File: config.mk
export PLATFORM = asap7
export DESIGN_NAME = fusion_frame_scheduler
export DESIGN_NICKNAME = d
export VERILOG_FILES = /design/src/rtl/fusion_frame_scheduler.sv
export SDC_FILE = /design/constraint.sdc
export NUM_CORES = 1
export LEC_CHECK = 0
export BUFFER_PORTS_ARGS = -buffer_cell BUFx3_ASAP7_75t_R
export CAP_MARGIN = 20
export CORE_ASPECT_RATIO = 2
export CORE_MARGIN = 2
export CORE_UTILIZATION = 58
export CORNER = WC
export CTS_BUF_LIST = BUFx4_ASAP7_75t_R
export DETAILED_ROUTE_END_ITERATION = 12
export GPL_ROUTABILITY_DRIVEN = 0
export GPL_TIMING_DRIVEN = 0
export PLACE_DENSITY = 0.82
export SYNTH_ARGS = -nofsm -noshare
export SYNTH_HDL_FRONTEND = slang
export SYNTH_SLANG_ARGS = --single-unit
File: constraint.sdc
# times in ps, capacitances in fF
create_clock -name clk -period 800 [get_ports clk]
set_input_delay 120 -clock clk [delete_from_list [all_inputs] [get_ports clk]]
set_output_delay 120 -clock clk [all_outputs]
set_load 1 [all_outputs]
File: src/rtl/fusion_frame_scheduler.sv
// rtl/fusion_frame_scheduler.sv - three-sensor frame collector, fusion-core launcher and result tracker.
// Optional macro FUSION_SCHED_PARTIAL_TIMEOUT_EN launches a partial frame after TIMEOUT_CYCLES of collecting.
module fusion_frame_scheduler #(
   parameter int PIPE_LATENCY   = 4,
   parameter int TIMEOUT_CYCLES = 64,
   parameter int FRAME_ID_W     = 8
) (
   input  logic                  clk,
   input  logic                  rst,
   input  logic [2:0]            sens_valid,
   output logic [2:0]            sens_ready,
   output logic                  core_load,
   output logic [2:0]            lane_mask,
   input  logic [3:0]            core_error_code,
   output logic                  out_valid,
   output logic [FRAME_ID_W-1:0] out_frame_id,
   output logic [2:0]            out_lane_mask,
   output logic [3:0]            out_error,
   output logic [15:0]           err_frame_cnt,
   output logic                  busy
);
   typedef enum logic [1:0] {S_IDLE, S_COLLECT, S_LAUNCH} state_e;
   localparam int TRK_W = FRAME_ID_W + 4;

   state_e                state_q, state_d;
   logic [2:0]            arrived_q, arrived_d, accept, arrived_all;
   logic [FRAME_ID_W-1:0] frame_id_q, frame_id_d;
   logic [3:0]            err_q;
   logic [15:0]           err_cnt_q, err_cnt_d;
   logic [TRK_W-1:0]      trk_q [PIPE_LATENCY];
   logic                  trk_any;
   logic [2:0]            ready_int;
`ifdef FUSION_SCHED_PARTIAL_TIMEOUT_EN
   localparam logic [15:0] TMO_LAST = 16'(TIMEOUT_CYCLES - 1);
   logic [15:0]           timer_q, timer_d;
`endif

   assign ready_int   = (state_q == S_LAUNCH) ? 3'b000 : ~arrived_q;
   assign sens_ready  = rst ? 3'b000 : ready_int;
   assign accept      = sens_valid & ready_int;
   assign arrived_all = arrived_q | accept;

   always_comb begin
      state_d    = state_q;
      arrived_d  = arrived_q;
      frame_id_d = frame_id_q;
      core_load  = 1'b0;
      lane_mask  = 3'b000;
`ifdef FUSION_SCHED_PARTIAL_TIMEOUT_EN
      timer_d    = timer_q;
`endif
      case (state_q)
         S_IDLE: begin
            if (|accept) begin
               arrived_d = arrived_all;
               state_d   = (arrived_all == 3'b111) ? S_LAUNCH : S_COLLECT;
`ifdef FUSION_SCHED_PARTIAL_TIMEOUT_EN
               timer_d   = 16'd0;
`endif
            end
         end
         S_COLLECT: begin
            arrived_d = arrived_all;
`ifdef FUSION_SCHED_PARTIAL_TIMEOUT_EN
            timer_d   = timer_q + 16'd1;
            if (arrived_all == 3'b111 || timer_q == TMO_LAST) state_d = S_LAUNCH;
`else
            if (arrived_all == 3'b111) state_d = S_LAUNCH;
`endif
         end
         S_LAUNCH: begin
            core_load  = 1'b1;
`ifdef FUSION_SCHED_PARTIAL_TIMEOUT_EN
            lane_mask  = arrived_q;
`else
            lane_mask  = 3'b111;
`endif
            arrived_d  = 3'b000;
            frame_id_d = frame_id_q + 1'b1;
            state_d    = S_IDLE;
         end
         default: state_d = S_IDLE;
      endcase
   end

   always_ff @(posedge clk or posedge rst) begin
      if (rst) begin
         state_q    <= S_IDLE;
         arrived_q  <= 3'b000;
         frame_id_q <= '0;
         err_q      <= 4'h0;
         err_cnt_q  <= 16'h0000;
`ifdef FUSION_SCHED_PARTIAL_TIMEOUT_EN
         timer_q    <= 16'd0;
`endif
      end else begin
         state_q    <= state_d;
         arrived_q  <= arrived_d;
         frame_id_q <= frame_id_d;
         err_q      <= core_error_code;
         err_cnt_q  <= err_cnt_d;
`ifdef FUSION_SCHED_PARTIAL_TIMEOUT_EN
         timer_q    <= timer_d;
`endif
      end
   end

   // Tracker entries are zero when empty, so the tail also supplies the zeroed idle outputs.
   always_ff @(posedge clk or posedge rst) begin
      if (rst) begin
         for (int i = 0; i < PIPE_LATENCY; i++) trk_q[i] <= '0;
      end else begin
         trk_q[0] <= core_load ? {1'b1, frame_id_q, lane_mask} : '0;
         for (int i = 1; i < PIPE_LATENCY; i++) trk_q[i] <= trk_q[i-1];
      end
   end

   always_comb begin
      trk_any = 1'b0;
      for (int i = 0; i < PIPE_LATENCY; i++) trk_any = trk_any | trk_q[i][TRK_W-1];
   end

   assign out_valid     = trk_q[PIPE_LATENCY-1][TRK_W-1];
   assign out_frame_id  = out_valid ? trk_q[PIPE_LATENCY-1][FRAME_ID_W+2:3] : '0;
   assign out_lane_mask = out_valid ? trk_q[PIPE_LATENCY-1][2:0] : 3'b000;
   assign out_error     = out_valid ? err_q : 4'h0;
   assign err_frame_cnt = err_cnt_q;
   assign busy          = (state_q != S_IDLE) || trk_any;

   always_comb begin
      err_cnt_d = err_cnt_q;
      if (out_valid && (out_error != 4'h0 || out_lane_mask != 3'b111) && err_cnt_q != 16'hFFFF)
         err_cnt_d = err_cnt_q + 16'd1;
   end
endmodule

==> qor.txt, run 1 <==
CELLS AND AREA
-----------------------------------------------------------------------------------------------
Antenna diode instance count                                                                  0
NumNets Final                                                                               374
Relative area change from synthesis to final layout                                       29.0%
Share of the core filled with cells                                                       0.773
Fill cell total of the finished layout                                                      345
Proportion of layout cells with a drive suffix above 1                                    0.295

CTS
-----------------------------------------------------------------------------------------------
CTS tree                                                                                   done
Post-CTS Hold Buffers                                                                         0
Clock root buffer                                                                         BUFx4
# clock sinks                                                                                69
Buffer count from post-CTS setup fixing                                                       0
Worst skew pair latency                                                                   90 ps
H-tree Lvls                                                                                   3
Number of buffers inserted during clock tree synthesis                                        9
Number of cells upsized or downsized after cts                                                0
Clock input transition at the sequential cells of the worst setup and hold paths          33 ps
CTS Buffer Depth                                                                              2

POWER
-----------------------------------------------------------------------------------------------
VDD IR-drop max                                                                         4.15 mV
Static Leakage                                                                         0.496 uW
Areal power density over the cells                                                 4180 nW/um^2

PLACEMENT
-----------------------------------------------------------------------------------------------
IO Port Bufs                                                                                 48
Post-place setup slack                                                                   275 ps
DP HPWL                                                                                  515 um

FLOORPLANNING
-----------------------------------------------------------------------------------------------
Die Footprint                                                                         157 sq um
Cell Rows                                                                                    43
Number of top-level pins                                                                     49
Initial core utilization                                                                  0.599
Width of the die                                                                        9.91 um
Die height                                                                              15.8 um
Core outline area                                                                    67.7 sq um

SYNTH
-----------------------------------------------------------------------------------------------
Most used flip-flop cell after synthesis                                            DFFASRHQNx1
Sequential element share of the synthesized area                                          0.645
Post-synthesis cell type with the largest combined area                             DFFASRHQNx1
Number of warnings printed during yosys synthesis                                             1
Synth top cells by count                                                           69 x DFFASRHQNx1, 52 x INVx1, 28 x NOR2x1, 10 x BUFx2, 10 x XNOR2x2
Post-synth top area share                                                                 0.645
Biggest area contributors in the synthesized netlist                               DFFASRHQNx1 64%, NOR2x1 6.0%, INVx1 5.6%
Number of library cell types mapped by synthesis                                             26
Flip-flop and latch count after synthesis                                                    69
Instance count of the mapped netlist                                                        236
Mean cell area of the mapped netlist                                                0.172 sq um
Synth Cell Area                                                                      40.6 sq um
Most repeated cell in the gate-level netlist after synthesis                        DFFASRHQNx1
Async set-reset flop share out of synthesis                                                1.00

SETUP PATH
-----------------------------------------------------------------------------------------------
Highest-delay cell along the critical path                                          DFFASRHQNx1
Critical path class                                                                flop to output port
Worst path most repeated cell                                                             BUFx2
Largest driver fanout on the critical path                                                   10
Worst stage delay on the critical path                                                    91 ps
Number of buffers and inverters on the critical path                                          6
Kind of launch point of the worst setup path                                               flop
Cell chain of the critical path                                                    BUFx2 -> INVx1 -> NAND2x1 -> BUFx2 -> INVx1 -> BUFx2 -> BUFx3
CP top delay family                                                                buffers and inverters
CP Capture Type                                                                     output port
Endpoint required time on the critical path                                              680 ps
Slack of the worst reg-to-reg path                                                       376 ps
WP data arrival                                                                          507 ps

ROUTING
-----------------------------------------------------------------------------------------------
Router iterations before antenna repair                                                       4
Initial detailed-routing violation count                                                     94
Via density                                                                                5.38
Wire length on M2                                                                        206 um
Routed M3 length                                                                         372 um
Average routed wire per standard cell                                                   1.42 um
Post-Route WL                                                                            646 um
DRC viols                                                                                     0
Routed wire length on M4                                                                  41 um
Count of nets left with antenna violations after detail routing                               0
Count of vias placed by the detailed router                                                2452

TIMING
-----------------------------------------------------------------------------------------------
Pins over their slew limit                                                                    0
Unrepaired setup endpoints after global routing                                              no
Clock skew                                                                              6.39 ps
Setup-failing EPs final                                                                       0
Worst Tran Pin Value                                                                     101 ps
Final hold viol count                                                                         0
Headroom to the max-slew limit                                                            0.683
Max Freq                                                                               1590 MHz
Shortest period the worst path allows                                                    627 ps
Post-layout worst setup margin                                                           173 ps
Fraction of the cycle the final worst path needs                                          0.784

GLOBAL ROUTE
-----------------------------------------------------------------------------------------------
Overall overflow remaining after global route                                                 0
Maximum number of pins on one net before global-route repair                                 33
Wire length of the first global-routing pass                                            1.09 mm
Via count of the first global-routing pass                                                 2348
Global-route usage over all layers                                                       0.0540

WORST HOLD PATH
-----------------------------------------------------------------------------------------------
Classification of the worst-slack hold path                                        input port to flop

STATUS
-----------------------------------------------------------------------------------------------
Run status                                                                         finished, final reports clean

RUN
-----------------------------------------------------------------------------------------------
Number of max-capacitance violations reported                                                 0

==> placed cells by master, fill, tap and decap left out, types with 2 or more instances in the layout <==
| cell | synthesis | routed |
|---|---|---|
| AND3x1 | 8 | 8 |
| BUFx3 | 0 | 48 |
| AND2x2 | 3 | 3 |
| INVx4 | 0 | 2 |
| INVx3 | 0 | 3 |
| INVx2 | 0 | 3 |
| OR3x1 | 5 | 5 |
| BUFx2 | 10 | 10 |
| OR5x1 | 5 | 5 |
| TIEHIx1 | 1 | 69 |
| NOR2x1 | 28 | 28 |
| OAI21x1 | 4 | 4 |
| AND4x1 | 6 | 6 |
| XNOR2x2 | 10 | 10 |
| OR4x1 | 5 | 5 |
| INVx1 | 52 | 51 |
| NAND2x1 | 3 | 3 |
| OR4x2 | 2 | 2 |
| BUFx16f | 0 | 2 |
| OA21x2 | 7 | 7 |
| XOR2x2 | 6 | 6 |
| DFFASRHQNx1 | 69 | 69 |
| BUFx4 | 0 | 9 |
| AO22x1 | 4 | 4 |
==> state kept, by name (all words and copies together), names as in the netlist <==
| register | count |
|---|---|
| trk_q | 36 |
| err_frame_cnt | 16 |
| frame_id_q | 8 |
| err_q | 4 |
| arrived_q | 3 |
| state_q | 2 |
==> worst paths after layout <==
kind | start | to | cells past startpoint
min in group asynchronous | rst | trk_q[14] | 2
max in group asynchronous | rst | err_frame_cnt[2] | 3
min | core_error_code[0] | err_q[0] | 1
max reg2reg | err_frame_cnt[3] | err_frame_cnt[11] | 4
max | state_q[1] | lane_mask[2] | 7
min reg2reg | trk_q[29] | trk_q[17] | 1
==> report_power, final <==
group          internal (uW)  switching [uW]  total [uW]
Combinational           39.6            35.6        75.5
Clock                   18.4            27.5        45.9
Sequential              83.4            13.5        97.1
Total                    141            76.6         218
==> kinds of logic (layout without fill, tap and decap cells) <==
family,after synthesis,count (layout),synth area share
xor+xnor,17,17,0.0676
flops,69,69,0.645
buf+inv,62,128,0.0740
other cells,1,69,0.00108
simple gates,70,70,0.164
compound gates,17,17,0.0485
==> per-stage QoR <==
stage                     hold slack (ps)  area (sq um)  std cells  TNS (ps)  power [uW]
after global placement               67.7          50.2        438     -54.6         173
after CTS                            23.1          52.3        456         0         220
after floorplan                      67.2          43.5        304         0         150
after detailed placement             68.3          50.9        440         0         175
final                                25.8          52.3        456         0         218
after global routing                 19.9          52.3        456         0         227
==> routing by layer <==
metal	global-route usage	vias up	share of wire
M1	-	921	-
M2	0.0971	1359	0.32
M3	0.124	133	0.58
M4	0.0193	39	0.063
M5	0.0214	0	0.040
M6	0	0	0
M7	0	-	0
==> area by class of cell <==
type / count / area (sq um) / share of cell area
flip-flops and latches: 69 / 26.2 / 0.500
multi-input cells: 104 / 11.4 / 0.217
repair buffers: 50 / 4.84 / 0.0925
tie cells: 69 / 3.02 / 0.0577
well taps: 86 / 2.51 / 0.0479
inverters: 52 / 2.30 / 0.0440
clock buffers: 9 / 0.919 / 0.0176
plain buffers: 10 / 0.729 / 0.0139
clock inverters: 7 / 0.496 / 0.00947
Power figures use the tool's default switching activity.
==> run 2: changes to the inputs <==
--- a/config.mk
+++ b/config.mk
@@ -9,13 +9,13 @@
 export CAP_MARGIN = 20
 export CORE_ASPECT_RATIO = 2
 export CORE_MARGIN = 2
-export CORE_UTILIZATION = 58
+export CORE_UTILIZATION = 53
 export CORNER = WC
 export CTS_BUF_LIST = BUFx4_ASAP7_75t_R
 export DETAILED_ROUTE_END_ITERATION = 12
 export GPL_ROUTABILITY_DRIVEN = 0
 export GPL_TIMING_DRIVEN = 0
-export PLACE_DENSITY = 0.82
+export PLACE_DENSITY = 0.79
 export SYNTH_ARGS = -nofsm -noshare
 export SYNTH_HDL_FRONTEND = slang
 export SYNTH_SLANG_ARGS = --single-unit
==> constraint.sdc (replaced) <==
# times in ps, capacitances in fF
create_clock -name clk -period 520 [get_ports clk]
set_input_delay 78 -clock clk [delete_from_list [all_inputs] [get_ports clk]]
set_output_delay 78 -clock clk [all_outputs]
set_load 1 [all_outputs]
==> run 2 against run 1 <==
  * Global-route usage fell by 0.16 points
  * Utilization fell by 5.8 points
  * Clock skew fell by 1.4 ps
==> qor.txt, run 2 (synthesis gave the netlist of run 1 again) <==
CTS
-----------------------------------------------------------------------------------------------
Clock input transition at the sequential cells of the worst setup and hold paths          31 ps   was 33 ps
Clock root buffer                                                                         BUFx4   unchanged
Number of buffers inserted during clock tree synthesis                                        9   unchanged
CTS tree                                                                                   done   unchanged
Worst skew pair latency                                                                   88 ps   was 90 ps
H-tree Lvls                                                                                   3   unchanged
CTS Buffer Depth                                                                              2   unchanged
# clock sinks                                                                                69   unchanged

WORST HOLD PATH
-----------------------------------------------------------------------------------------------
Hold worst-path end                                                                    err_q[2]   was err_q[0]
Classification of the worst-slack hold path                                        input port to flop   unchanged
Launch point of the worst hold path                                                core_error_code[2]   was core_error_code[0]
Worst hold path depth                                                                         2   was 1

TIMING
-----------------------------------------------------------------------------------------------
Unrepaired setup endpoints after global routing                                              no   unchanged
Clock skew                                                                              5.03 ps   was 6.39 ps
Setup Total Neg Slack                                                                      0 ps   unchanged
Setup-failing EPs final                                                                       0   unchanged
Worst Tran Pin Value                                                                    99.3 ps   was 101 ps
Final worst hold slack                                                                  11.7 ps   was 25.8 ps
Shortest period the worst path allows                                                    498 ps
Final hold viol count                                                                         0   unchanged
Headroom to the max-slew limit                                                            0.690   was 0.683
Pins over their slew limit                                                                    0   unchanged
Max Freq                                                                               2010 MHz
Fraction of the cycle the final worst path needs                                          0.959
Post-layout worst setup margin                                                          21.6 ps   was 173 ps

ROUTING
-----------------------------------------------------------------------------------------------
Average routed wire per standard cell                                                   1.45 um   was 1.42 um
DRC viols                                                                                     0   unchanged
Routed wire length on M4                                                                  65 um   was 41 um
Router iterations before antenna repair                                                       3   was 4
Post-Route WL                                                                            672 um   was 646 um
Initial detailed-routing violation count                                                     22   was 94
Count of vias placed by the detailed router                                                2426   was 2452
Via density                                                                                5.22   was 5.38
Wire length on M2                                                                        221 um   was 206 um
Routed M3 length                                                                         359 um   was 372 um
Count of nets left with antenna violations after detail routing                               0   unchanged

CELLS AND AREA
-----------------------------------------------------------------------------------------------
Flip-flop count of the largest register, all copies and words added                          36   unchanged
Fill cell total of the finished layout                                                      358   was 345
NumNets Final                                                                               380   was 374
Antenna diode instance count                                                                  0   unchanged
Commonest non-fill, non-tap cells in the layout                                    69 x DFFASRHQNx1, 69 x TIEHIx1, 51 x INVx1   unchanged
Relative area change from synthesis to final layout                                       30.6%   was 29.0%
Final instance area                                                                  53.0 sq um   was 52.3 sq um
Proportion of layout cells with a drive suffix above 1                                    0.307   was 0.295
Largest Register                                                                          trk_q   unchanged

GLOBAL ROUTE
-----------------------------------------------------------------------------------------------
Via count of the first global-routing pass                                                 2370   was 2348
Global-route usage over all layers                                                       0.0524   was 0.0540
Overall overflow remaining after global route                                                 0   unchanged
Maximum number of pins on one net before global-route repair                                 30   was 33
Wire length of the first global-routing pass                                            1.11 mm   was 1.09 mm

SETUP PATH
-----------------------------------------------------------------------------------------------
Cell chain of the critical path                                                    BUFx3 -> INVx1 -> NAND2x2 -> BUFx6f -> INVx1 -> BUFx2 -> BUFx3   was BUFx2 -> INVx1 -> NAND2x1 -> BUFx2 -> INVx1 -> BUFx2 -> BUFx3
Endpoint of the worst register-to-register path                                    frame_id_q[7]   was err_frame_cnt[11]
Endpoint required time on the critical path                                              442 ps   was 680 ps
Kind of launch point of the worst setup path                                               flop   unchanged
Register-to-Register Path Depth                                                               4   unchanged
Slack of the worst reg-to-reg path                                                        90 ps   was 376 ps
Startpoint of the most critical register-to-register path                            state_q[0]   was err_frame_cnt[3]
Worst stage delay on the critical path                                                   101 ps   was 91 ps
WP data arrival                                                                          420 ps   was 507 ps
Highest-delay cell along the critical path                                          DFFASRHQNx1   unchanged
Critical path class                                                                flop to output port   unchanged
Number of buffers and inverters on the critical path                                          6   unchanged
Largest driver fanout on the critical path                                                   10   unchanged
CP Capture Type                                                                     output port   unchanged
CP top delay family                                                                buffers and inverters   unchanged

POWER
-----------------------------------------------------------------------------------------------
VDD IR-drop max                                                                         1.49 mV   was 4.15 mV
Areal power density over the cells                                                 6400 nW/um^2   was 4180 nW/um^2
Static Leakage                                                                         0.504 uW   was 0.496 uW
Overall power of the completed layout                                                    339 uW   was 218 uW

STATUS
-----------------------------------------------------------------------------------------------
Run status                                                                         finished, final reports clean   unchanged

PLACEMENT
-----------------------------------------------------------------------------------------------
IO Port Bufs                                                                                 48   unchanged
Placed cell area                                                                     51.0 sq um   was 50.9 sq um
DP HPWL                                                                                  524 um   was 515 um
Post-place setup slack                                                                  28.4 ps   was 275 ps

FLOORPLANNING
-----------------------------------------------------------------------------------------------
Cell Rows                                                                                    45   was 43
Number of top-level pins                                                                     49   unchanged
Die height                                                                              16.4 um   was 15.8 um
Die Footprint                                                                         167 sq um   was 157 sq um
Core outline area                                                                    74.1 sq um   was 67.7 sq um
Width of the die                                                                        10.2 um   was 9.91 um
Initial core utilization                                                                  0.547   was 0.599

RUN
-----------------------------------------------------------------------------------------------
Number of max-capacitance violations reported                                                 0   unchanged

run 2: cell count changes in the layout (fill, tap and decap cells not counted):
cell     delta
INVx4       -2
BUFx2       +4
INVx2       +1
NAND2x2     +1
NAND2x1     -1
BUFx4       +2
BUFx6f      +1
BUFx3       +1
INVx3       -2
run 2: cell type report:
cell class,instances,area (sq um),area share
tie,69,3.02,0.0570
inverter,52,2.30,0.0435
sequential,69,26.2,0.494
clock inverter,4,0.233,0.00440
multi-input combinational,104,11.4,0.216
clock buffer,11,1.12,0.0212
tap,90,2.62,0.0495
buffer,10,0.816,0.0154
timing repair buffer,56,5.28,0.0996
run 2: worst register-to-register path, stage delays in order, from the launching register on:
cell	delay, ps
DFFASRHQNx1	111
INVx1	46
OR5x1	106
OR5x1	85
XOR2x2	54
run 2: how the worst max path moves through the flow:
stage | startpoint | cells after the start | endpoint
global placement | rst | 4 | sens_ready[0]
floorplan | state_q[1] | 6 | lane_mask[0]
finish | state_q[1] | 7 | lane_mask[2]
global route | state_q[1] | 7 | lane_mask[2]
detailed placement | state_q[1] | 7 | lane_mask[2]
CTS | state_q[1] | 7 | lane_mask[2]
run 2: metal layers:
metal,vias up,part of all wire,GRT usage
M7,-,0,0
M6,0,0,0
M5,0,0.037,0.0204
M4,21,0.097,0.0273
M3,130,0.53,0.113
M2,1342,0.33,0.0955
M1,933,-,-
run 2: timing repair:
action / CTS / global route
setup endpoints to repair: 4 / 0
gates resized for setup: 5 / 0
hold endpoints to repair: 17 / 0
hold buffers: 5 / 0
setup buffers: 1 / 0
run 2: power by group:
| group | switching [uW] | leakage (uW) | internal (uW) | total, uW |
|---|---|---|---|---|
| clock network | 38.2 | 0.0210 | 31.2 | 69.4 |
| registers | 21.2 | 0.139 | 128 | 150 |
| logic | 56.2 | 0.343 | 63.5 | 120 |
run 2: through the flow:
| step | utilization | std cells |
|---|---|---|
| after floorplan | - | 304 |
| after global placement | 0.679 | 442 |
| after detailed placement | 0.688 | 444 |
| after CTS | 0.714 | 465 |
| after global routing | 0.714 | 465 |
| final | 0.714 | 465 |
==> run 3: changes to the inputs <==
--- a/config.mk
+++ b/config.mk
@@ -9,13 +9,12 @@
 export CAP_MARGIN = 20
 export CORE_ASPECT_RATIO = 2
 export CORE_MARGIN = 2
-export CORE_UTILIZATION = 53
+export CORE_UTILIZATION = 39
 export CORNER = WC
 export CTS_BUF_LIST = BUFx4_ASAP7_75t_R
 export DETAILED_ROUTE_END_ITERATION = 12
 export GPL_ROUTABILITY_DRIVEN = 0
 export GPL_TIMING_DRIVEN = 0
-export PLACE_DENSITY = 0.79
 export SYNTH_ARGS = -nofsm -noshare
 export SYNTH_HDL_FRONTEND = slang
 export SYNTH_SLANG_ARGS = --single-unit
==> run 3 against run 2 <==
  * Register-to-register slack gained 3 ps
  * Non-clock buffer count up 1
  * Wire length fell by 1.0%
  * Final area up 1.2%
  * Clock skew up 0.81 ps
  * Largest cell class unchanged
  * Largest power group unchanged
==> qor.txt, run 3 (synthesis gave the netlist of run 1 again) <==
STATUS
-----------------------------------------------------------------------------------------------
Run status                                                                         finished, final reports clean   unchanged

TIMING
-----------------------------------------------------------------------------------------------
Clock skew                                                                              5.84 ps   was 5.03 ps
Setup Total Neg Slack                                                                      0 ps   unchanged
Worst Tran Pin Value                                                                     101 ps   was 99.3 ps
Shortest period the worst path allows                                                    500 ps   was 498 ps
Pins over their slew limit                                                                    0   unchanged
Headroom to the max-slew limit                                                            0.684   was 0.690
Setup-failing EPs final                                                                       0   unchanged
Unrepaired setup endpoints after global routing                                              no   unchanged
Final hold viol count                                                                         0   unchanged
Fraction of the cycle the final worst path needs                                          0.961   was 0.959
Max Freq                                                                               2000 MHz   was 2010 MHz

GLOBAL ROUTE
-----------------------------------------------------------------------------------------------
Global-route usage over all layers                                                       0.0421   was 0.0524
Via count of the first global-routing pass                                                 2369   was 2370
Maximum number of pins on one net before global-route repair                                 28   was 30
Overall overflow remaining after global route                                                 0   unchanged
Wire length of the first global-routing pass                                            1.11 mm   about the same

CTS
-----------------------------------------------------------------------------------------------
Worst skew pair latency                                                                   91 ps   was 88 ps
Clock root buffer                                                                         BUFx4   unchanged
Clock input transition at the sequential cells of the worst setup and hold paths          33 ps   was 31 ps
CTS tree                                                                                   done   unchanged
H-tree Lvls                                                                                   3   unchanged
# clock sinks                                                                                69   unchanged
Number of buffers inserted during clock tree synthesis                                        9   unchanged
CTS Buffer Depth                                                                              2   unchanged

SETUP PATH
-----------------------------------------------------------------------------------------------
Largest driver fanout on the critical path                                                   10   unchanged
WP data arrival                                                                          422 ps   was 420 ps
Number of buffers and inverters on the critical path                                          6   unchanged
Worst stage delay on the critical path                                                   101 ps   about the same
Endpoint required time on the critical path                                              442 ps   about the same
CP Capture Type                                                                     output port   unchanged
CP top delay family                                                                buffers and inverters   unchanged
Critical path class                                                                flop to output port   unchanged
Cell chain of the critical path                                                    BUFx3 -> INVx1 -> NAND2x2 -> BUFx6f -> INVx1 -> BUFx2 -> BUFx3   unchanged
Kind of launch point of the worst setup path                                               flop   unchanged
Highest-delay cell along the critical path                                          DFFASRHQNx1   unchanged

ROUTING
-----------------------------------------------------------------------------------------------
Router iterations before antenna repair                                                       2   was 3
Initial detailed-routing violation count                                                     66   was 22
Average routed wire per standard cell                                                   1.38 um   was 1.45 um
Post-Route WL                                                                            665 um   was 672 um
Count of nets left with antenna violations after detail routing                               0   unchanged
DRC viols                                                                                     0   unchanged
Via density                                                                                5.06   was 5.22
Count of vias placed by the detailed router                                                2432   was 2426

FLOORPLANNING
-----------------------------------------------------------------------------------------------
Width of the die                                                                        11.2 um   was 10.2 um
Core outline area                                                                     100 sq um   was 74.1 sq um
Die height                                                                              18.4 um   was 16.4 um
Die Footprint                                                                         207 sq um   was 167 sq um
Initial core utilization                                                                  0.405   was 0.547
Cell Rows                                                                                    52   was 45
Number of top-level pins                                                                     49   unchanged

POWER
-----------------------------------------------------------------------------------------------
Areal power density over the cells                                                 6400 nW/um^2   about the same
Static Leakage                                                                         0.508 uW   was 0.504 uW
VDD IR-drop max                                                                         1.61 mV   was 1.49 mV

CELLS AND AREA
-----------------------------------------------------------------------------------------------
Flip-flop count of the largest register, all copies and words added                          36   unchanged
NumNets Final                                                                               381   was 380
Fill cell total of the finished layout                                                      541   was 358
Area of all sequential standard cells                                                26.2 sq um   unchanged
Area of combinational cells with multiple inputs                                     11.4 sq um   unchanged
Number of cells in the finished layout apart from fillers                                   481   was 465
Antenna diode instance count                                                                  0   unchanged
Commonest non-fill, non-tap cells in the layout                                    69 x DFFASRHQNx1, 69 x TIEHIx1, 51 x INVx1   unchanged
Proportion of layout cells with a drive suffix above 1                                    0.310   was 0.307
Relative area change from synthesis to final layout                                       32.1%   was 30.6%
Largest Register                                                                          trk_q   unchanged

PLACEMENT
-----------------------------------------------------------------------------------------------
IO Port Bufs                                                                                 48   unchanged
DP HPWL                                                                                  521 um   was 524 um
Total placed cells including tap cells                                                      458   was 444

RUN
-----------------------------------------------------------------------------------------------
Number of max-capacitance violations reported                                                 0   unchanged

WORST HOLD PATH
-----------------------------------------------------------------------------------------------
Classification of the worst-slack hold path                                        input port to flop   unchanged

==> run 3: changes by cell type in the layout (fill, tap and decap cells not counted) <==
cell   change
BUFx2      +1
BUFx4      -1
INVx2      -2
INVx4      +3
INVx5      +1
==> run 3: path summary, 6_finish.rpt <==
path                                     from  cells past startpoint                end  slack, ps
max                                state_q[1]                      7       lane_mask[0]         20
min                        core_error_code[3]                      2           err_q[3]         10
max reg2reg                  err_frame_cnt[1]                      4  err_frame_cnt[13]         93
min reg2reg                         trk_q[30]                      1          trk_q[18]         62
max in group asynchronous                 rst                      5   err_frame_cnt[6]        346
min in group asynchronous                 rst                      3           trk_q[9]         27
==> run 3: routing by layer <==
layer  track usage  wire length [um]  share of wire
M2          0.0795               237           0.36
M3          0.0848               335           0.50
M7               0                 0              0
M5          0.0206                28          0.042
M4          0.0221                63          0.095
M6               0                 0              0
==> run 3: final cells by class <==
cell class | instances | area share
clock buffers | 10 | 0.0190
inverters | 52 | 0.0430
multi-input cells | 104 | 0.213
repair buffers | 57 | 0.0998
plain buffers | 10 | 0.0152
flip-flops and latches | 69 | 0.488
tie cells | 69 | 0.0563
well taps | 104 | 0.0566
clock inverters | 6 | 0.00898
==> run 3: timing repair <==
item                       CTS  global route
gates resized for setup      5             0
setup buffers                1             0
setup endpoints to repair    4             0
hold endpoints to repair    17             1
hold buffers                 5             1
==> run 3: worst register-to-register path: cells and delay by family, from the launching register on <==
family	cells	stage delay, ps
flops	1	123
simple gates	3	250
xor+xnor	1	23
==> run 3: power by group <==
| group | switching [uW] | internal, uW | total, uW |
|---|---|---|---|
| sequential | 20.6 | 128 | 149 |
| clock | 43.5 | 31.0 | 74.5 |
| combinational | 55.4 | 63.6 | 119 |
==> run 3: through the flow <==
| step | hold slack [ps] | setup WS (ps) | cell area (sq um) | power, uW | utilization |
|---|---|---|---|---|---|
| 2_1_floorplan | 59.1 | 98.4 | 43.6 | 231 | - |
| 3_3_place_gp | 67.2 | 9.02 | 50.8 | 266 | 0.507 |
| 3_5_place_dp | 67.6 | 26.9 | 51.4 | 269 | 0.514 |
| 4_1_cts | 5.01 | 17.8 | 53.5 | 347 | 0.535 |
| 5_1_grt | 0.519 | 0.964 | 53.6 | 359 | 0.536 |
| 6_report | 9.90 | 20.1 | 53.6 | 343 | 0.536 |
